## src/rtl/mdu_issue_ctrl.sv

```systemverilog
// mdu_issue_ctrl: E-stage issue controller for the pipelined multiply/divide unit.
// It decodes the MDU command held in E and drives the MDU start/opcode request.
// It stalls D while an MDU-dependent instruction has to wait for the unit.
// It steers HI/LO onto the E result path for mfhi/mflo.
// A shadow busy model is kept, and a sticky error is flagged when that model
// disagrees with the MDU, or when a command reaches E while the MDU is busy.
//
// Ports:
//   clk, reset      clock; synchronous active-high reset
//   Req             exception/interrupt taken; squashes the E instruction
//   e_valid         E holds a real instruction
//   e_cmd[3:0]      E MDU command (1 mult .. 8 mflo, else none)
//   d_uses_mdu      D instruction is an MDU command
//   mdu_busy        MDU busy output
//   mdu_hi/mdu_lo   MDU HI/LO registers
//   start           MDU start request (combinational)
//   mdu_op[3:0]     MDU opcode while start is high, else 0 (combinational)
//   stall_d         freeze F/D and insert a bubble into E (combinational)
//   e_result[31:0]  HI for mfhi, LO for mflo, else 0 (combinational)
//   e_result_sel    e_result replaces the ALU result (combinational)
//   proto_err       sticky protocol error flag (registered)
module mdu_issue_ctrl #(
   parameter int unsigned MUL_CYCLES = 5,
   parameter int unsigned DIV_CYCLES = 10
) (
   input  logic        clk,
   input  logic        reset,
   input  logic        Req,
   input  logic        e_valid,
   input  logic [3:0]  e_cmd,
   input  logic        d_uses_mdu,
   input  logic        mdu_busy,
   input  logic [31:0] mdu_hi,
   input  logic [31:0] mdu_lo,
   output logic        start,
   output logic [3:0]  mdu_op,
   output logic        stall_d,
   output logic [31:0] e_result,
   output logic        e_result_sel,
   output logic        proto_err
);

   localparam int unsigned CNT_W = 4;

   typedef enum logic [1:0] {
      S_IDLE = 2'd0,
      S_MUL  = 2'd1,
      S_DIV  = 2'd2
   } state_t;

   state_t             r_state, w_state_nxt;
   logic [CNT_W-1:0]   r_cnt, w_cnt_nxt;
   logic               r_proto_err, w_proto_err_nxt;

   logic w_cmd_is_req;
   logic w_req_ok;
   logic w_issue;
   logic w_issue_err;
   logic w_shadow_busy;

   // Commands 1..6 need the MDU; 7/8 only read HI/LO.
   assign w_cmd_is_req  = (e_cmd >= 4'd1) && (e_cmd <= 4'd6);
   assign w_req_ok      = e_valid && !Req && w_cmd_is_req;
   assign w_issue       = w_req_ok && (r_state == S_IDLE);
   // A request while busy means the D stall failed to hold it back.
   assign w_issue_err   = w_req_ok && (r_state != S_IDLE);
   assign w_shadow_busy = (r_state != S_IDLE);

   // State, counter and sticky error registers
   always_ff @(posedge clk) begin
      if (reset) begin
         r_state     <= S_IDLE;
         r_cnt       <= '0;
         r_proto_err <= 1'b0;
      end else begin
         r_state     <= w_state_nxt;
         r_cnt       <= w_cnt_nxt;
         r_proto_err <= w_proto_err_nxt;
      end
   end

   // Next-state, counter and error tracking
   always_comb begin
      w_state_nxt     = r_state;
      w_cnt_nxt       = r_cnt;
      w_proto_err_nxt = r_proto_err;

      case (r_state)
         S_IDLE: begin
            if (w_issue) begin
               if ((e_cmd == 4'd1) || (e_cmd == 4'd2)) begin
                  w_state_nxt = S_MUL;
                  w_cnt_nxt   = CNT_W'(MUL_CYCLES - 1);
               end else if ((e_cmd == 4'd3) || (e_cmd == 4'd4)) begin
                  w_state_nxt = S_DIV;
                  w_cnt_nxt   = CNT_W'(DIV_CYCLES - 1);
               end
            end
         end
         S_MUL, S_DIV: begin
            if (r_cnt == '0) begin
               w_state_nxt = S_IDLE;
            end else begin
               w_cnt_nxt = r_cnt - CNT_W'(1);
            end
         end
         default: begin
            w_state_nxt = S_IDLE;
            w_cnt_nxt   = '0;
         end
      endcase

      // The MDU only raises busy on the edge after start, so skip the start cycle.
      if (!w_issue && (w_shadow_busy != mdu_busy)) begin
         w_proto_err_nxt = 1'b1;
      end
      if (w_issue_err) begin
         w_proto_err_nxt = 1'b1;
      end
   end

   // Combinational request, stall and HI/LO steering
   always_comb begin
      start        = w_issue;
      mdu_op       = 4'd0;
      stall_d      = d_uses_mdu && (w_issue || w_shadow_busy || mdu_busy);
      e_result     = 32'd0;
      e_result_sel = 1'b0;

      if (w_issue) begin
         mdu_op = e_cmd;
      end
      if (e_cmd == 4'd7) begin
         e_result     = mdu_hi;
         e_result_sel = e_valid;
      end else if (e_cmd == 4'd8) begin
         e_result     = mdu_lo;
         e_result_sel = e_valid;
      end
   end

   assign proto_err = r_proto_err;

endmodule

```

## config.mk

```make
export PLATFORM = asap7
export DESIGN_NAME = mdu_issue_ctrl
export DESIGN_NICKNAME = d
export VERILOG_FILES = /design/src/rtl/mdu_issue_ctrl.sv
export SDC_FILE = /design/constraint.sdc
export NUM_CORES = 1
export LEC_CHECK = 0
export BUFFER_PORTS_ARGS = -buffer_cell BUFx3_ASAP7_75t_R
export CORE_MARGIN = 1
export CORE_UTILIZATION = 30
export CORNER = BC
export CTS_CLUSTER_SIZE = 24
export DETAILED_ROUTE_END_ITERATION = 6
export PLACE_DENSITY = 0.75
export RECOVER_POWER = 25
export SLEW_MARGIN = 25
export SYNTH_ARGS = -nofsm -noshare
export SYNTH_HDL_FRONTEND = slang
export SYNTH_SLANG_ARGS = --single-unit
```

## constraint.sdc

```tcl
# times in ps, capacitances in fF
create_clock -name clk -period 320 [get_ports clk]
set_input_delay 32 -clock clk [delete_from_list [all_inputs] [get_ports clk]]
set_output_delay 32 -clock clk [all_outputs]
set_load 5 [all_outputs]
```

; ---- Yosys cells after proc, flatten, opt, wreduce, memory -nomap -nowiden
; Index checks and enable logic that the tools add are counted.
[word_totals]
elab_cells = 56
regBits = 7
out_inout_bits = 40
in_bits = 74
[classes]
reduce_logical = 20
muxes = 17
eq_ne = 13
order_cmp = 2
add_sub_neg = 1
[ops]
columns = operator, count
row1 = 32-bit two-way mux, 2
row2 = 4-bit two-way mux, 5
row3 = 4-bit by 2-bit equality test with 1-bit output (second input constant), 2
row4 = 4-bit by 3-bit equality test with 1-bit output (second input constant), 2
row5 = 2-bit two-way mux, 4
row6 = 4-bit case mux with 2 select lines, 1
row7 = 1-bit logical AND, 7
row8 = 2-bit != test (second input constant), 3
row9 = 3-bit AND reduction, 2
row10 = 4-bit by 1-bit equality test with 1-bit output (second input constant), 1
row11 = 4-bit equality test (second input constant), 1
row12 = 4-bit by 1-bit >= comparator with 1-bit output (second input constant), 1
row13 = 4-bit by 3-bit less-or-equal comparator with 1-bit output (second input constant), 1
row14 = 4-bit zero test, 1
row15 = 1-bit logical OR, 4
row16 = 1-bit two-way mux, 4
row17 = 2-bit case mux with 2 select lines, 1
row18 = 2-bit nonzero test, 2
row19 = 4-bit by 1-bit subtractor with 4-bit output (second input constant), 1
row20 = 3-bit by 1-bit != test with 1-bit output (second input constant), 1
row21 = 2-bit by 1-bit equality test with 1-bit output (second input constant), 1
row22 = 2-bit equality test (second input constant), 1
row23 = 1-bit zero test, 2
row24 = 2-bit zero test, 1
row25 = other kinds (2), 2

; ---- Depth between registers and ports, before layout
; Gate-level depths: netlist of the first run.
[logic_depth]
word_depth = 8
depth_mapped = 6
mapped_depth_nobuf = 5

; ---- Worst setup path before layout of the first run
; No wires, ideal clock.
[synth_path]
path_kind = reg2reg
from = reg r_state[1]
to = reg r_cnt[0]
n_path_buf = 1
synth_period_minus_slack_ps = 187.7
arrival_time_ps = 177.6
setup_slack_ps = 132.3
setup_ps = 10.1
path_stages_with_launch = 7
required_time_ps = 309.9
path_cell_list = DFFHQNx1 BUFx2 AND2x2 OA31x2 AO221x2 AO221x1 OA211x2
[synth_between]
elab_chain_cells = 4
elab_cells_between_ends = 10
cone_classes = eq/ne (5) / mux (1) / reduce/logical (4)
[synth_rtl]
columns = item, line_no
row1 = from (decl), 51  ; state_t r_state, w_state_nxt;
row2 = from (signal assigned), 76  ; r_state <= w_state_nxt;
row3 = "2-bit by 1-bit equality test with 1-bit output, or another cell as far along", 88  ; case (r_state)
row4 = 2-bit OR reduction or 1-bit logical AND (tied branches), "88, 64"
row5 = 2-bit != test (no source line), n/a
row6 = 3-bit AND reduction (no source line), n/a
row7 = to (signal assigned), 77  ; r_cnt <= w_cnt_nxt;
row8 = to (decl), 52  ; logic [CNT_W-1:0] r_cnt, w_cnt_nxt;
; Several ways; a longest one is shown, not always the timed one.
; A chain may end at the register's enable or synchronous reset.

; ---- Final worst setup path of the first run
[layout_path]
from = in e_cmd[2]
to = out mdu_op[0]
[layout_between]
elab_chain_cells = 5
elab_cells_between_ends = 6
cone_classes = order compare (2) / mux (1) / reduce/logical (3)
[layout_rtl]
columns = item, line_no
row1 = from (decl), 30  ; input logic [3:0] e_cmd,
row2 = 4-bit by 1-bit >= comparator with 1-bit output or 4-bit by 3-bit less-or-equal comparator with 1-bit output (tied branches), 62  ; assign w_cmd_is_req = (e_cmd >= 4'd1) && (e_cmd <= 4'd6);
row3 = 1-bit logical AND (*), 62
row4 = 1-bit logical AND (*), 63  ; assign w_req_ok = e_valid && !Req && w_cmd_is_req;
row5 = 1-bit logical AND (*), 64  ; assign w_issue = w_req_ok && (r_state == S_IDLE);
row6 = 4-bit two-way mux (*), 130  ; if (w_issue) begin
row7 = to (decl), 36  ; output logic [3:0] mdu_op,
; Mark *: on every way between the ends. The rest lies on a longest branch, timed or not.

==> impl_metrics.py, run 1 <==
metrics = {
    "setup_path": {
        "rr_worst_depth": 5,
        "endpoint": "mdu_op[0]",
        "r2r_end": "r_cnt[0]$_SDFFE_PP0P_",
        "crit_fanout": 35,
        "r2r_slack_ps": 125,
        "critPathMaxStageDelay_ps": 61,
        "path_class": "in -> out",
        "arrival_ps": 228,
        "cp_cell_sequence": "BUFx2 > NOR3x1 > OR5x1 > NOR2x1 > AND2x2 > BUFx3",
        "worst_setup_path_start_kind": "primary input",
        "r2r_start": "r_state[1]$_SDFFE_PP0P_",
        "cp-startpoint": "e_cmd[2]",
        "critPathSlowestCell": "OR5x1",
        "cp.required_ps": 288,
        "end_kind": "output port",
    },
    "drt": {
        "drt-vias-per-instance": 6.62,
        "route.detailed.wl_per_inst_um": 1.95,
        "wl_m3_um": 178,
        "routed_wl_um": 510,
        "drcViolationCount": 0,
        "firstDrtPassIters": 4,
        "wl_m4_um": 136,
        "maxUsedRoutingLayer": "M5",
        "antenna_violating_nets_post_route": 0,
        "wl_m2_um": 141,
        "route.vias.total": 1735,
        "dr.first_iter.drc_count": 41,
    },
    "floorplanning": {
        "io_pins": 114,
        "die_y_um": 8.55,
        "core_um2": 40.2,
        "rows": 23,
        "die-area_um2": 73.1,
        "start_util": 0.320,
        "die_x_um": 8.55,
    },
    "sta": {
        "slew_headroom": 0.533,
        "finalSetupTns_ps": 0,
        "finClkSkew_ps": 1.20,
        "min_period_over_period": 0.813,
        "hold_violations": 0,
        "setup_viol": 0,
        "worstMarginPinSlew_ps": 149,
        "period_minus_slack_ps": 260,
        "clock.fmax_ghz": 3.84,
        "slew_viol_final": 0,
        "grt_setup_unrepaired": "no",
    },
    "synthesis": {
        "synth_top_area_share": 0.299,
        "syn_avg_cell_area_um2": 0.114,
        "ys_types": 27,
        "syn_inst": 113,
        "ys_seq_area_frac": 0.159,
        "ys_top_cells_by_area": "AO32x1, DFFHQNx1, BUFx2",
        "syn-cell-area_um2": 12.9,
        "synth-warning-count": 1,
        "ys_seq_elements": 7,
        "synth_top_area_cell": "AO32x1",
        "syn_nets": 187,
    },
    "power_and_ir_drop": {
        "power_leakage_nw": 15.9,
        "power_frac_clock": 0.214,
        "p_int_uw": 90.6,
        "pwr-share-comb": 0.523,
        "seq_power_share": 0.263,
        "ir_drop_mv": 1.11,
        "netSwitchingFraction": 0.322,
        "p_per_area_mw_per_mm2": 5780,
        "power.switching_uw": 43.0,
    },
    "grt": {
        "grt_start_max_net_pins": 38,
        "grt_pass1_vias": 1741,
        "grt_pass1_wl_um": 790,
        "grtUsageTotal": 0.0817,
        "overflow": 0,
    },
    "cts": {
        "hold_buffers": 0,
        "clock_path_buffers": 2,
        "postCtsSetupRepairBufs": 0,
        "htreeDepth": 1,
        "tritoncts": "built",
        "clock_sinks": 7,
        "clock_latency_ps": 27,
        "clk_pin_slew_ps": 11,
        "postCtsResizedCells": 0,
        "cts_buffers": 3,
        "cts_root_buf": "BUFx2",
    },
    "layout": {
        "fillers": 238,
        "fin_nets": 291,
        "final_cells": 262,
        "n_antenna_cell": 0,
        "drive_gt1_frac": 0.648,
        "area_growth_pct": 79.5,
    },
    "place": {
        "gp_congestion": 0.590,
        "place_hpwl_um": 432,
        "io_buffer_count": 112,
        "dp_cells": 258,
    },
    "status": {
        "status": "finished, final reports clean",
    },
    "run": {
        "cap_violations": 0,
    },
    "hold_path": {
        "min_from": "reset",
        "min_path_type": "in -> reg",
    },
}
## synth_stat cells, drive strengths merged
cell,instances
XOR2,1
NAND2,5
AO32,33
OAI21,1
NOR3,1
TIELO,1
NOR2,1
AND4,1
AOI21,2
OA31,2
AND3,3
DFFHQN,7
AO21,4
INV,10
BUF,13
OA21,5
OR2,1
OA211,2
OR5,1
AND2,9
XNOR2,3
AO221,2
OR3,4
AOI211,1
## per-layer routing
layer / vias up / GRT usage
M7: - / 0
M2: 813 / 0.133
M5: 0 / 0.0510
M3: 203 / 0.122
M1: 659 / -
M4: 60 / 0.108
M6: 0 / 0
## cell usage in the layout, fill, tap and decap left out
cell	n
AOI21x1	2
NOR3x1	1
XNOR2x2	3
AO21x1	4
OA31x2	2
AND3x1	3
DFFHQNx1	7
NOR2x1	1
OR2x2	1
OAI21x1	1
AND2x2	9
AO32x1	33
OA21x2	5
OA211x2	2
XOR2x2	1
TIELOx1	1
OR3x2	1
OR3x1	3
OR5x1	1
AND4x1	1
AO221x1	2
INVx1	10
BUFx2	10
NAND2x1	5
AOI211x1	1
BUFx3	106
## worst max-delay path: cells and delay by family
kind / cells / cell delay (ps)
and+or+nand+nor: 4 / 161
buffers and inverters: 2 / 31
## sequential cells by signal (all words and copies together) (netlist names)
name	cells
r_cnt	4
r_state	2
proto_err	1
## through the flow
stage	total power, mW	setup slack, ps	hold slack, ps	utilization	instance area (µm²)
floorplan	0.0697	132	26.7	-	12.9
finish	0.134	59.8	10.6	0.574	23.1
CTS	0.135	91.7	10.5	0.580	23.3
global route	0.137	46.8	10.4	0.574	23.1
global placement	0.107	85.6	40.5	0.573	23.1
detailed placement	0.107	85.5	40.7	0.573	23.1
## worst min path at each step
stage                                    to  slack, ps  cells past startpoint
finish              r_state[1]$_SDFFE_PP0P_         11                      2
global route        r_state[1]$_SDFFE_PP0P_         10                      2
CTS                 r_state[1]$_SDFFE_PP0P_         11                      2
detailed placement  r_state[1]$_SDFFE_PP0P_         41                      2
global placement    r_state[1]$_SDFFE_PP0P_         40                      2
floorplan           r_state[1]$_SDFFE_PP0P_         27                      1
## kinds of logic (layout without fill, tap and decap cells)
family                 Yosys count  in the layout  synth area share
AO/OA/AOI/OAI                   52             52             0.482
XOR/XNOR                         4              4            0.0498
buffers and inverters           23            126             0.109
flip-flops                       7              7             0.159
other                            1              1           0.00340
AND/OR/NAND/NOR                 26             26             0.197
## power groups by stage
stage	Combinational (mW)	Clock (mW)	Sequential, mW
finish	0.0698	0.0286	0.0351
global route	0.0720	0.0301	0.0351
CTS	0.0709	0.0289	0.0351
detailed placement	0.0708	0	0.0361
global placement	0.0705	0	0.0361
floorplan	0.0338	0	0.0359
## final cells by class
cell class	instances	area (µm²)	share of cell area
multi-input combinational	82	9.24	0.400
tie	1	0.0437	0.00189
tap	46	1.34	0.0580
sequential	7	2.04	0.0883
inverter	10	0.437	0.0189
timing repair buffer	112	9.71	0.420
clock buffer	4	0.292	0.0126
No activity file was read; power rests on OpenSTA's default activity.
==> inputs of run 2 (changes only) <==
==> constraint.sdc (replaced) <==
# times in ps, capacitances in fF
create_clock -name clk -period 246 [get_ports clk]
set_input_delay 24.6 -clock clk [delete_from_list [all_inputs] [get_ports clk]]
set_output_delay 24.6 -clock clk [all_outputs]
set_load 5 [all_outputs]
==> run 2 against run 1 <==
Routed wire length up 0.59%. Core utilization up 0.69 points. Critical path depth down 1. Largest cell class unchanged. Die area unchanged. Total power up 32%.
==> impl_metrics.py, run 2 (synthesis gave the netlist of run 1 again) <==
metrics = {
    "cts": {
        "cts_buffers": 3,
        "clk_pin_slew_ps": 12,
        "clock_path_buffers": 2,
        "tritoncts": "built",
        "clock_sinks": 7,
        "hold_buffers": 0,
        "postCtsResizedCells": 0,
        "clock_latency_ps": 28,
        "cts_root_buf": "BUFx2",
        "htreeDepth": 1,
        "postCtsSetupRepairBufs": 0,
    },
    "layout": {
        "fin_nets": 293,
        "final_cell_mix": "BUFx3, AO32x1, BUFx2, INVx1, AND2x2",
        "regMostFlops": "r_cnt",
        "n_antenna_cell": 0,
        "drive_gt1_frac": 0.661,
        "final_core_util": 0.581,
        "mostFrequentLayoutCell": "BUFx3",
        "final_cells": 264,
        "largest_reg_flops": 4,
        "fillers": 223,
        "area_growth_pct": 81.7,
    },
    "setup_path": {
        "r2r_start": "r_state[1]$_SDFFE_PP0P_",
        "cp_cell_sequence": "AND2x2 > OA31x2 > AO221x2 > AO221x1 > OA211x2",
        "critPathMaxStageDelay_ps": 54,
        "path_class": "reg -> reg",
        "end_kind": "register",
        "critPathSlowestCell": "DFFHQNx1",
        "arrival_ps": 219,
        "cp.required_ps": 272,
        "cp-startpoint": "r_state[1]$_SDFFE_PP0P_",
        "worst_setup_path_start_kind": "register",
        "crit_fanout": 8,
    },
    "sta": {
        "slew_headroom": 0.775,
        "hold_violations": 0,
        "grt_setup_unrepaired": "no",
        "slew_viol_final": 0,
        "finClkSkew_ps": 1.44,
        "clock.fmax_ghz": 5.18,
        "finalSetupTns_ps": 0,
        "setup_viol": 0,
        "min_period_over_period": 0.785,
        "period_minus_slack_ps": 193,
        "worstMarginPinSlew_ps": 71.9,
    },
    "floorplanning": {
        "die_y_um": 8.55,
        "start_util": 0.320,
        "rows": 23,
        "io_pins": 114,
        "die-area_um2": 73.1,
        "die_x_um": 8.55,
        "core_um2": 40.2,
    },
    "place": {
        "gp_congestion": 0.592,
        "dp_cells": 260,
        "place_hpwl_um": 436,
        "io_buffer_count": 112,
    },
    "grt": {
        "grtUsageTotal": 0.0827,
        "overflow": 0,
        "grt_pass1_wl_um": 788,
        "grt_start_max_net_pins": 35,
        "grt_pass1_vias": 1729,
    },
    "power_and_ir_drop": {
        "ir_drop_mv": 1.65,
        "power.switching_uw": 57.8,
        "p_per_area_mw_per_mm2": 7530,
        "p_int_uw": 118,
        "power_leakage_nw": 16.1,
        "pwr-share-comb": 0.521,
        "netSwitchingFraction": 0.328,
        "seq_power_share": 0.259,
        "power_frac_clock": 0.220,
    },
    "status": {
        "status": "finished, final reports clean",
    },
    "run": {
        "cap_violations": 0,
    },
    "drt": {
        "wl_m3_um": 192,
        "dr.first_iter.drc_count": 25,
        "drcViolationCount": 0,
        "firstDrtPassIters": 4,
        "drt-vias-per-instance": 6.61,
        "route.detailed.wl_per_inst_um": 1.94,
        "wl_m4_um": 136,
        "routed_wl_um": 513,
        "wl_m2_um": 144,
        "route.vias.total": 1745,
        "antenna_violating_nets_post_route": 0,
    },
    "hold_path": {
        "min_from": "reset",
        "min_path_type": "in -> reg",
    },
}
-- run 2: cell count changes in the layout (fill, tap and decap cells not counted), sizes merged --
cell / delta
BUF: +2
-- run 2: worst paths after layout --
path,end,slack (ps),cells after the start
worst max register to register,r_cnt[0]$_SDFFE_PP0P_,53,5
worst min-delay path,r_state[1]$_SDFFE_PP0P_,2,2
worst max-delay path,r_cnt[0]$_SDFFE_PP0P_,53,5
worst min register to register,proto_err$_SDFFE_PP0P_,47,2
-- run 2: stage by stage --
step	cell area, µm²	setup slack (ps)	hold slack (ps)	power (mW)
floorplan	12.9	58.3	19.3	0.0906
global placement	23.2	50.1	33.6	0.140
detailed placement	23.2	48.0	32.8	0.140
CTS	23.5	53.9	2.08	0.177
global route	23.4	48.7	1.01	0.182
finish	23.4	53.0	2.34	0.176
-- run 2: cell type report --
| class | instances | area [µm²] | area share |
|---|---|---|---|
| multi-input cells | 82 | 9.39 | 0.401 |
| tie cells | 1 | 0.0437 | 0.00187 |
| inverters | 10 | 0.437 | 0.0187 |
| flip-flops and latches | 7 | 2.04 | 0.0873 |
| repair buffers | 114 | 9.84 | 0.421 |
| clock buffers | 4 | 0.292 | 0.0125 |
| well taps | 46 | 1.34 | 0.0574 |
-- run 2: per-layer routing --
metal  vias to the layer above  track usage  share of wire
M1                         662            -              -
M2                         838        0.137           0.28
M3                         199        0.125           0.37
M4                          46        0.113           0.27
M5                           0       0.0430          0.078
M6                           0            0              0
M7                           -            0              0
-- run 2: power groups by stage --
stage	combinational, mW	sequential [mW]	clock, mW
final	0.0919	0.0457	0.0387
after global routing	0.0948	0.0457	0.0411
after CTS	0.0930	0.0457	0.0388
after detailed placement	0.0929	0.0470	0
after global placement	0.0927	0.0469	0
after floorplan	0.0439	0.0467	0
-- run 2: critical path: cells and delay by family, from the launching register on --
| family | cells | cell delay [ps] |
|---|---|---|
| AND/OR/NAND/NOR | 1 | 31 |
| flip-flops | 1 | 54 |
| AO/OA/AOI/OAI | 4 | 105 |
==> inputs of run 3 (changes only) <==
--- a/config.mk
+++ b/config.mk
@@ -5,13 +5,14 @@
 export SDC_FILE = /design/constraint.sdc
 export NUM_CORES = 1
 export LEC_CHECK = 0
+export ABC_AREA = 1
 export BUFFER_PORTS_ARGS = -buffer_cell BUFx3_ASAP7_75t_R
 export CORE_MARGIN = 1
 export CORE_UTILIZATION = 30
 export CORNER = BC
 export CTS_CLUSTER_SIZE = 24
 export DETAILED_ROUTE_END_ITERATION = 6
-export PLACE_DENSITY = 0.75
+export PLACE_DENSITY = 0.72
 export RECOVER_POWER = 25
 export SLEW_MARGIN = 25
 export SYNTH_ARGS = -nofsm -noshare
==> constraint.sdc (replaced) <==
# times in ps, capacitances in fF
create_clock -name clk -period 180 [get_ports clk]
set_input_delay 18 -clock clk [delete_from_list [all_inputs] [get_ports clk]]
set_output_delay 18 -clock clk [all_outputs]
set_load 5 [all_outputs]
==> run 3 against run 2 <==
Register-to-register slack worse by 40 ps. Hold slack worse by 1.6 ps. Cell count is 12% higher. Core utilization is 2.0 points lower. Area after synthesis is 17% higher. Design area is 14% higher. Sequential cell count stayed put. Critical path type is now reg -> out. Largest power group unchanged. Sequential share of layout area is 1.1 points lower. Via count is 7.7% higher. Non-clock buffer count is 5 higher. First-iteration DRC count is 96% higher.
==> impl_metrics.py, run 3 <==
metrics = {
    "place": {
        "io_buffer_count": 112,
        "gp_congestion": 0.533,
        "place_ws_ps": 11.4,
        "place_hpwl_um": 475,
    },
    "sta": {
        "clock.fmax_ghz": 5.81,
        "worstMarginPinSlew_ps": 46.1,
        "period_minus_slack_ps": 172,
        "finClkSkew_ps": 1.16,
        "setup_viol": 0,
        "slew_viol_final": 0,
        "min_period_over_period": 0.956,
        "setup_slack_ps": 7.87,
        "hold_violations": 0,
        "grt_setup_unrepaired": "no",
        "slew_headroom": 0.856,
        "finalSetupTns_ps": 0,
    },
    "layout": {
        "mostFrequentLayoutCell": "BUFx3",
        "fin_nets": 321,
        "regMostFlops": "r_cnt",
        "final_cell_mix": "BUFx3, AO32x1, INVx1, OAI21x1, AOI21x1",
        "n_antenna_cell": 0,
        "drive_gt1_frac": 0.593,
        "area_growth_pct": 76.2,
        "largest_reg_flops": 4,
    },
    "setup_path": {
        "critPathMaxStageDelay_ps": 44,
        "cp.required_ps": 162,
        "worst_setup_path_start_kind": "register",
        "cp_cell_sequence": "AND2x4 > INVx3 > NOR2x2 > AND2x2 > BUFx3",
        "arrival_ps": 154,
        "cp_top_family": "simple AND/OR/NAND/NOR gates",
        "r2r_end": "r_state[1]$_SDFFE_PP0P_",
        "r2r_slack_ps": 13,
        "critPathSlowestCell": "DFFHQNx1",
        "path_class": "reg -> out",
        "end_kind": "output port",
        "rr_worst_depth": 7,
        "crit_fanout": 5,
        "r2r_start": "r_state[0]$_SDFFE_PP0P_",
        "cp_num_buf_inv": 2,
    },
    "cts": {
        "cts_root_buf": "BUFx2",
        "clk_pin_slew_ps": 12,
        "clock_path_buffers": 2,
        "clock_latency_ps": 28,
        "cts_buffers": 3,
        "hold_buffers": 0,
        "clock_sinks": 7,
        "tritoncts": "built",
        "htreeDepth": 1,
    },
    "hold_path": {
        "hold-path-cell-count": 2,
        "min_path_type": "in -> reg",
        "hold_end": "r_cnt[1]$_SDFFE_PP0P_",
        "min_from": "reset",
    },
    "synthesis": {
        "syn_inst": 134,
        "ys_types": 24,
        "synth_flop_cell": "DFFHQNx1",
        "synth_commonest_cells": "AO32x1, INVx1, BUFx2",
        "synth_top_area_share": 0.247,
        "yosysMostFrequentCell": "AO32x1",
        "ys_seq_area_frac": 0.135,
        "ys_seq_elements": 7,
        "syn-cell-area_um2": 15.1,
        "synthArstFlopShare": 0,
        "syn_avg_cell_area_um2": 0.113,
        "syn_nets": 208,
        "ys_top_cells_by_area": "AO32x1, DFFHQNx1, AOI21x1",
        "synth_top_area_cell": "AO32x1",
        "synth-warning-count": 1,
    },
    "floorplanning": {
        "start_util": 0.318,
        "die_y_um": 9.09,
        "die_x_um": 9.09,
        "rows": 25,
        "core_um2": 47.4,
        "die-area_um2": 82.7,
        "io_pins": 114,
    },
    "power_and_ir_drop": {
        "ir_drop_mv": 1.78,
        "p_per_area_mw_per_mm2": 10300,
        "power_leakage_nw": 18.5,
        "p_total_uw": 274,
    },
    "drt": {
        "firstDrtPassIters": 4,
        "dr.first_iter.drc_count": 49,
        "route.detailed.wl_per_inst_um": 1.91,
        "route.vias.total": 1879,
        "wl_m4_um": 99,
        "drt-vias-per-instance": 6.35,
        "antenna_violating_nets_post_route": 0,
        "drcViolationCount": 0,
        "wl_m3_um": 243,
        "routed_wl_um": 564,
        "wl_m2_um": 189,
    },
    "status": {
        "status": "finished, final reports clean",
    },
    "run": {
        "cap_violations": 0,
    },
    "grt": {
        "grtUsageTotal": 0.0803,
        "grt_pass1_vias": 1675,
        "overflow": 0,
        "grt_start_max_net_pins": 34,
        "grt_pass1_wl_um": 828,
    },
}
[run 3: changes by cell type after synthesis, sizes merged, moves of 3 or more]
cell	change
AND2	-3
OR3	-4
NAND2	+5
XNOR2	-3
NAND3	+4
OAI21	+9
AOI21	+8
INV	+6
OA21	-3
NOR2	+12
[run 3: final cells by class]
type                    instances  area, µm²
tie cells                       1     0.0437
well taps                      50       1.46
multi-input cells              99       11.4
flip-flops and latches          7       2.04
clock buffers                   4      0.292
repair buffers                119       10.5
inverters                      16      0.846
fillers                       267       20.8
[run 3: repair_timing]
item | 4_1_cts | 5_1_grt
setup buffers | 1 | 0
gates resized for setup | 2 | 2
hold endpoints to repair | 0 | 0
gates cloned | 0 | 0
setup endpoints to repair | 4 | 3
pin swaps | 0 | 0
[run 3: metal layers]
layer	up-vias	part of all wire	track usage
M1	734	-	-
M2	917	0.34	0.184
M3	176	0.43	0.140
M4	52	0.18	0.0372
M5	0	0.055	0.0314
M6	0	0	0
M7	-	0	0
[run 3: report_power, final]
part           switching [mW]  leakage (nW)  internal [mW]
registers             0.00160          1.15         0.0618
clock network          0.0241         0.174         0.0293
logic                  0.0785          17.2         0.0787
[run 3: metrics by stage]
step                      hold slack, ps  area (µm²)   util  cells
after CTS                          0.811        26.6  0.562    296
after floorplan                     22.5        15.1      -    134
after global placement              31.2        26.2  0.553    291
after global routing               0.730        26.6  0.561    296
after detailed placement            31.2        26.2  0.553    291
final                              0.718        26.6  0.561    296
[run 3: cell families after synthesis]
kind of cell | count (synthesis) | synth area share
flip-flops | 7 | 0.135
other | 1 | 0.00290
AO/OA/AOI/OAI | 61 | 0.473
AND/OR/NAND/NOR | 37 | 0.271
buffers and inverters | 27 | 0.107
XOR/XNOR | 1 | 0.0106
[run 3: worst max path at each step]
stage / cells after the start / to / from / slack [ps]
3_3_place_gp: 8 / mdu_op[1] / e_cmd[3] / 15
6_report: 5 / mdu_op[1] / r_state[1]$_SDFFE_PP0P_ / 8
4_1_cts: 5 / mdu_op[1] / r_state[1]$_SDFFE_PP0P_ / 0.7
5_1_grt: 5 / mdu_op[1] / r_state[1]$_SDFFE_PP0P_ / 3
2_1_floorplan: 4 / mdu_op[0] / r_state[0]$_SDFFE_PP0P_ / 18
3_5_place_dp: 6 / r_state[1]$_SDFFE_PP0P_ / r_state[1]$_SDFFE_PP0P_ / 11
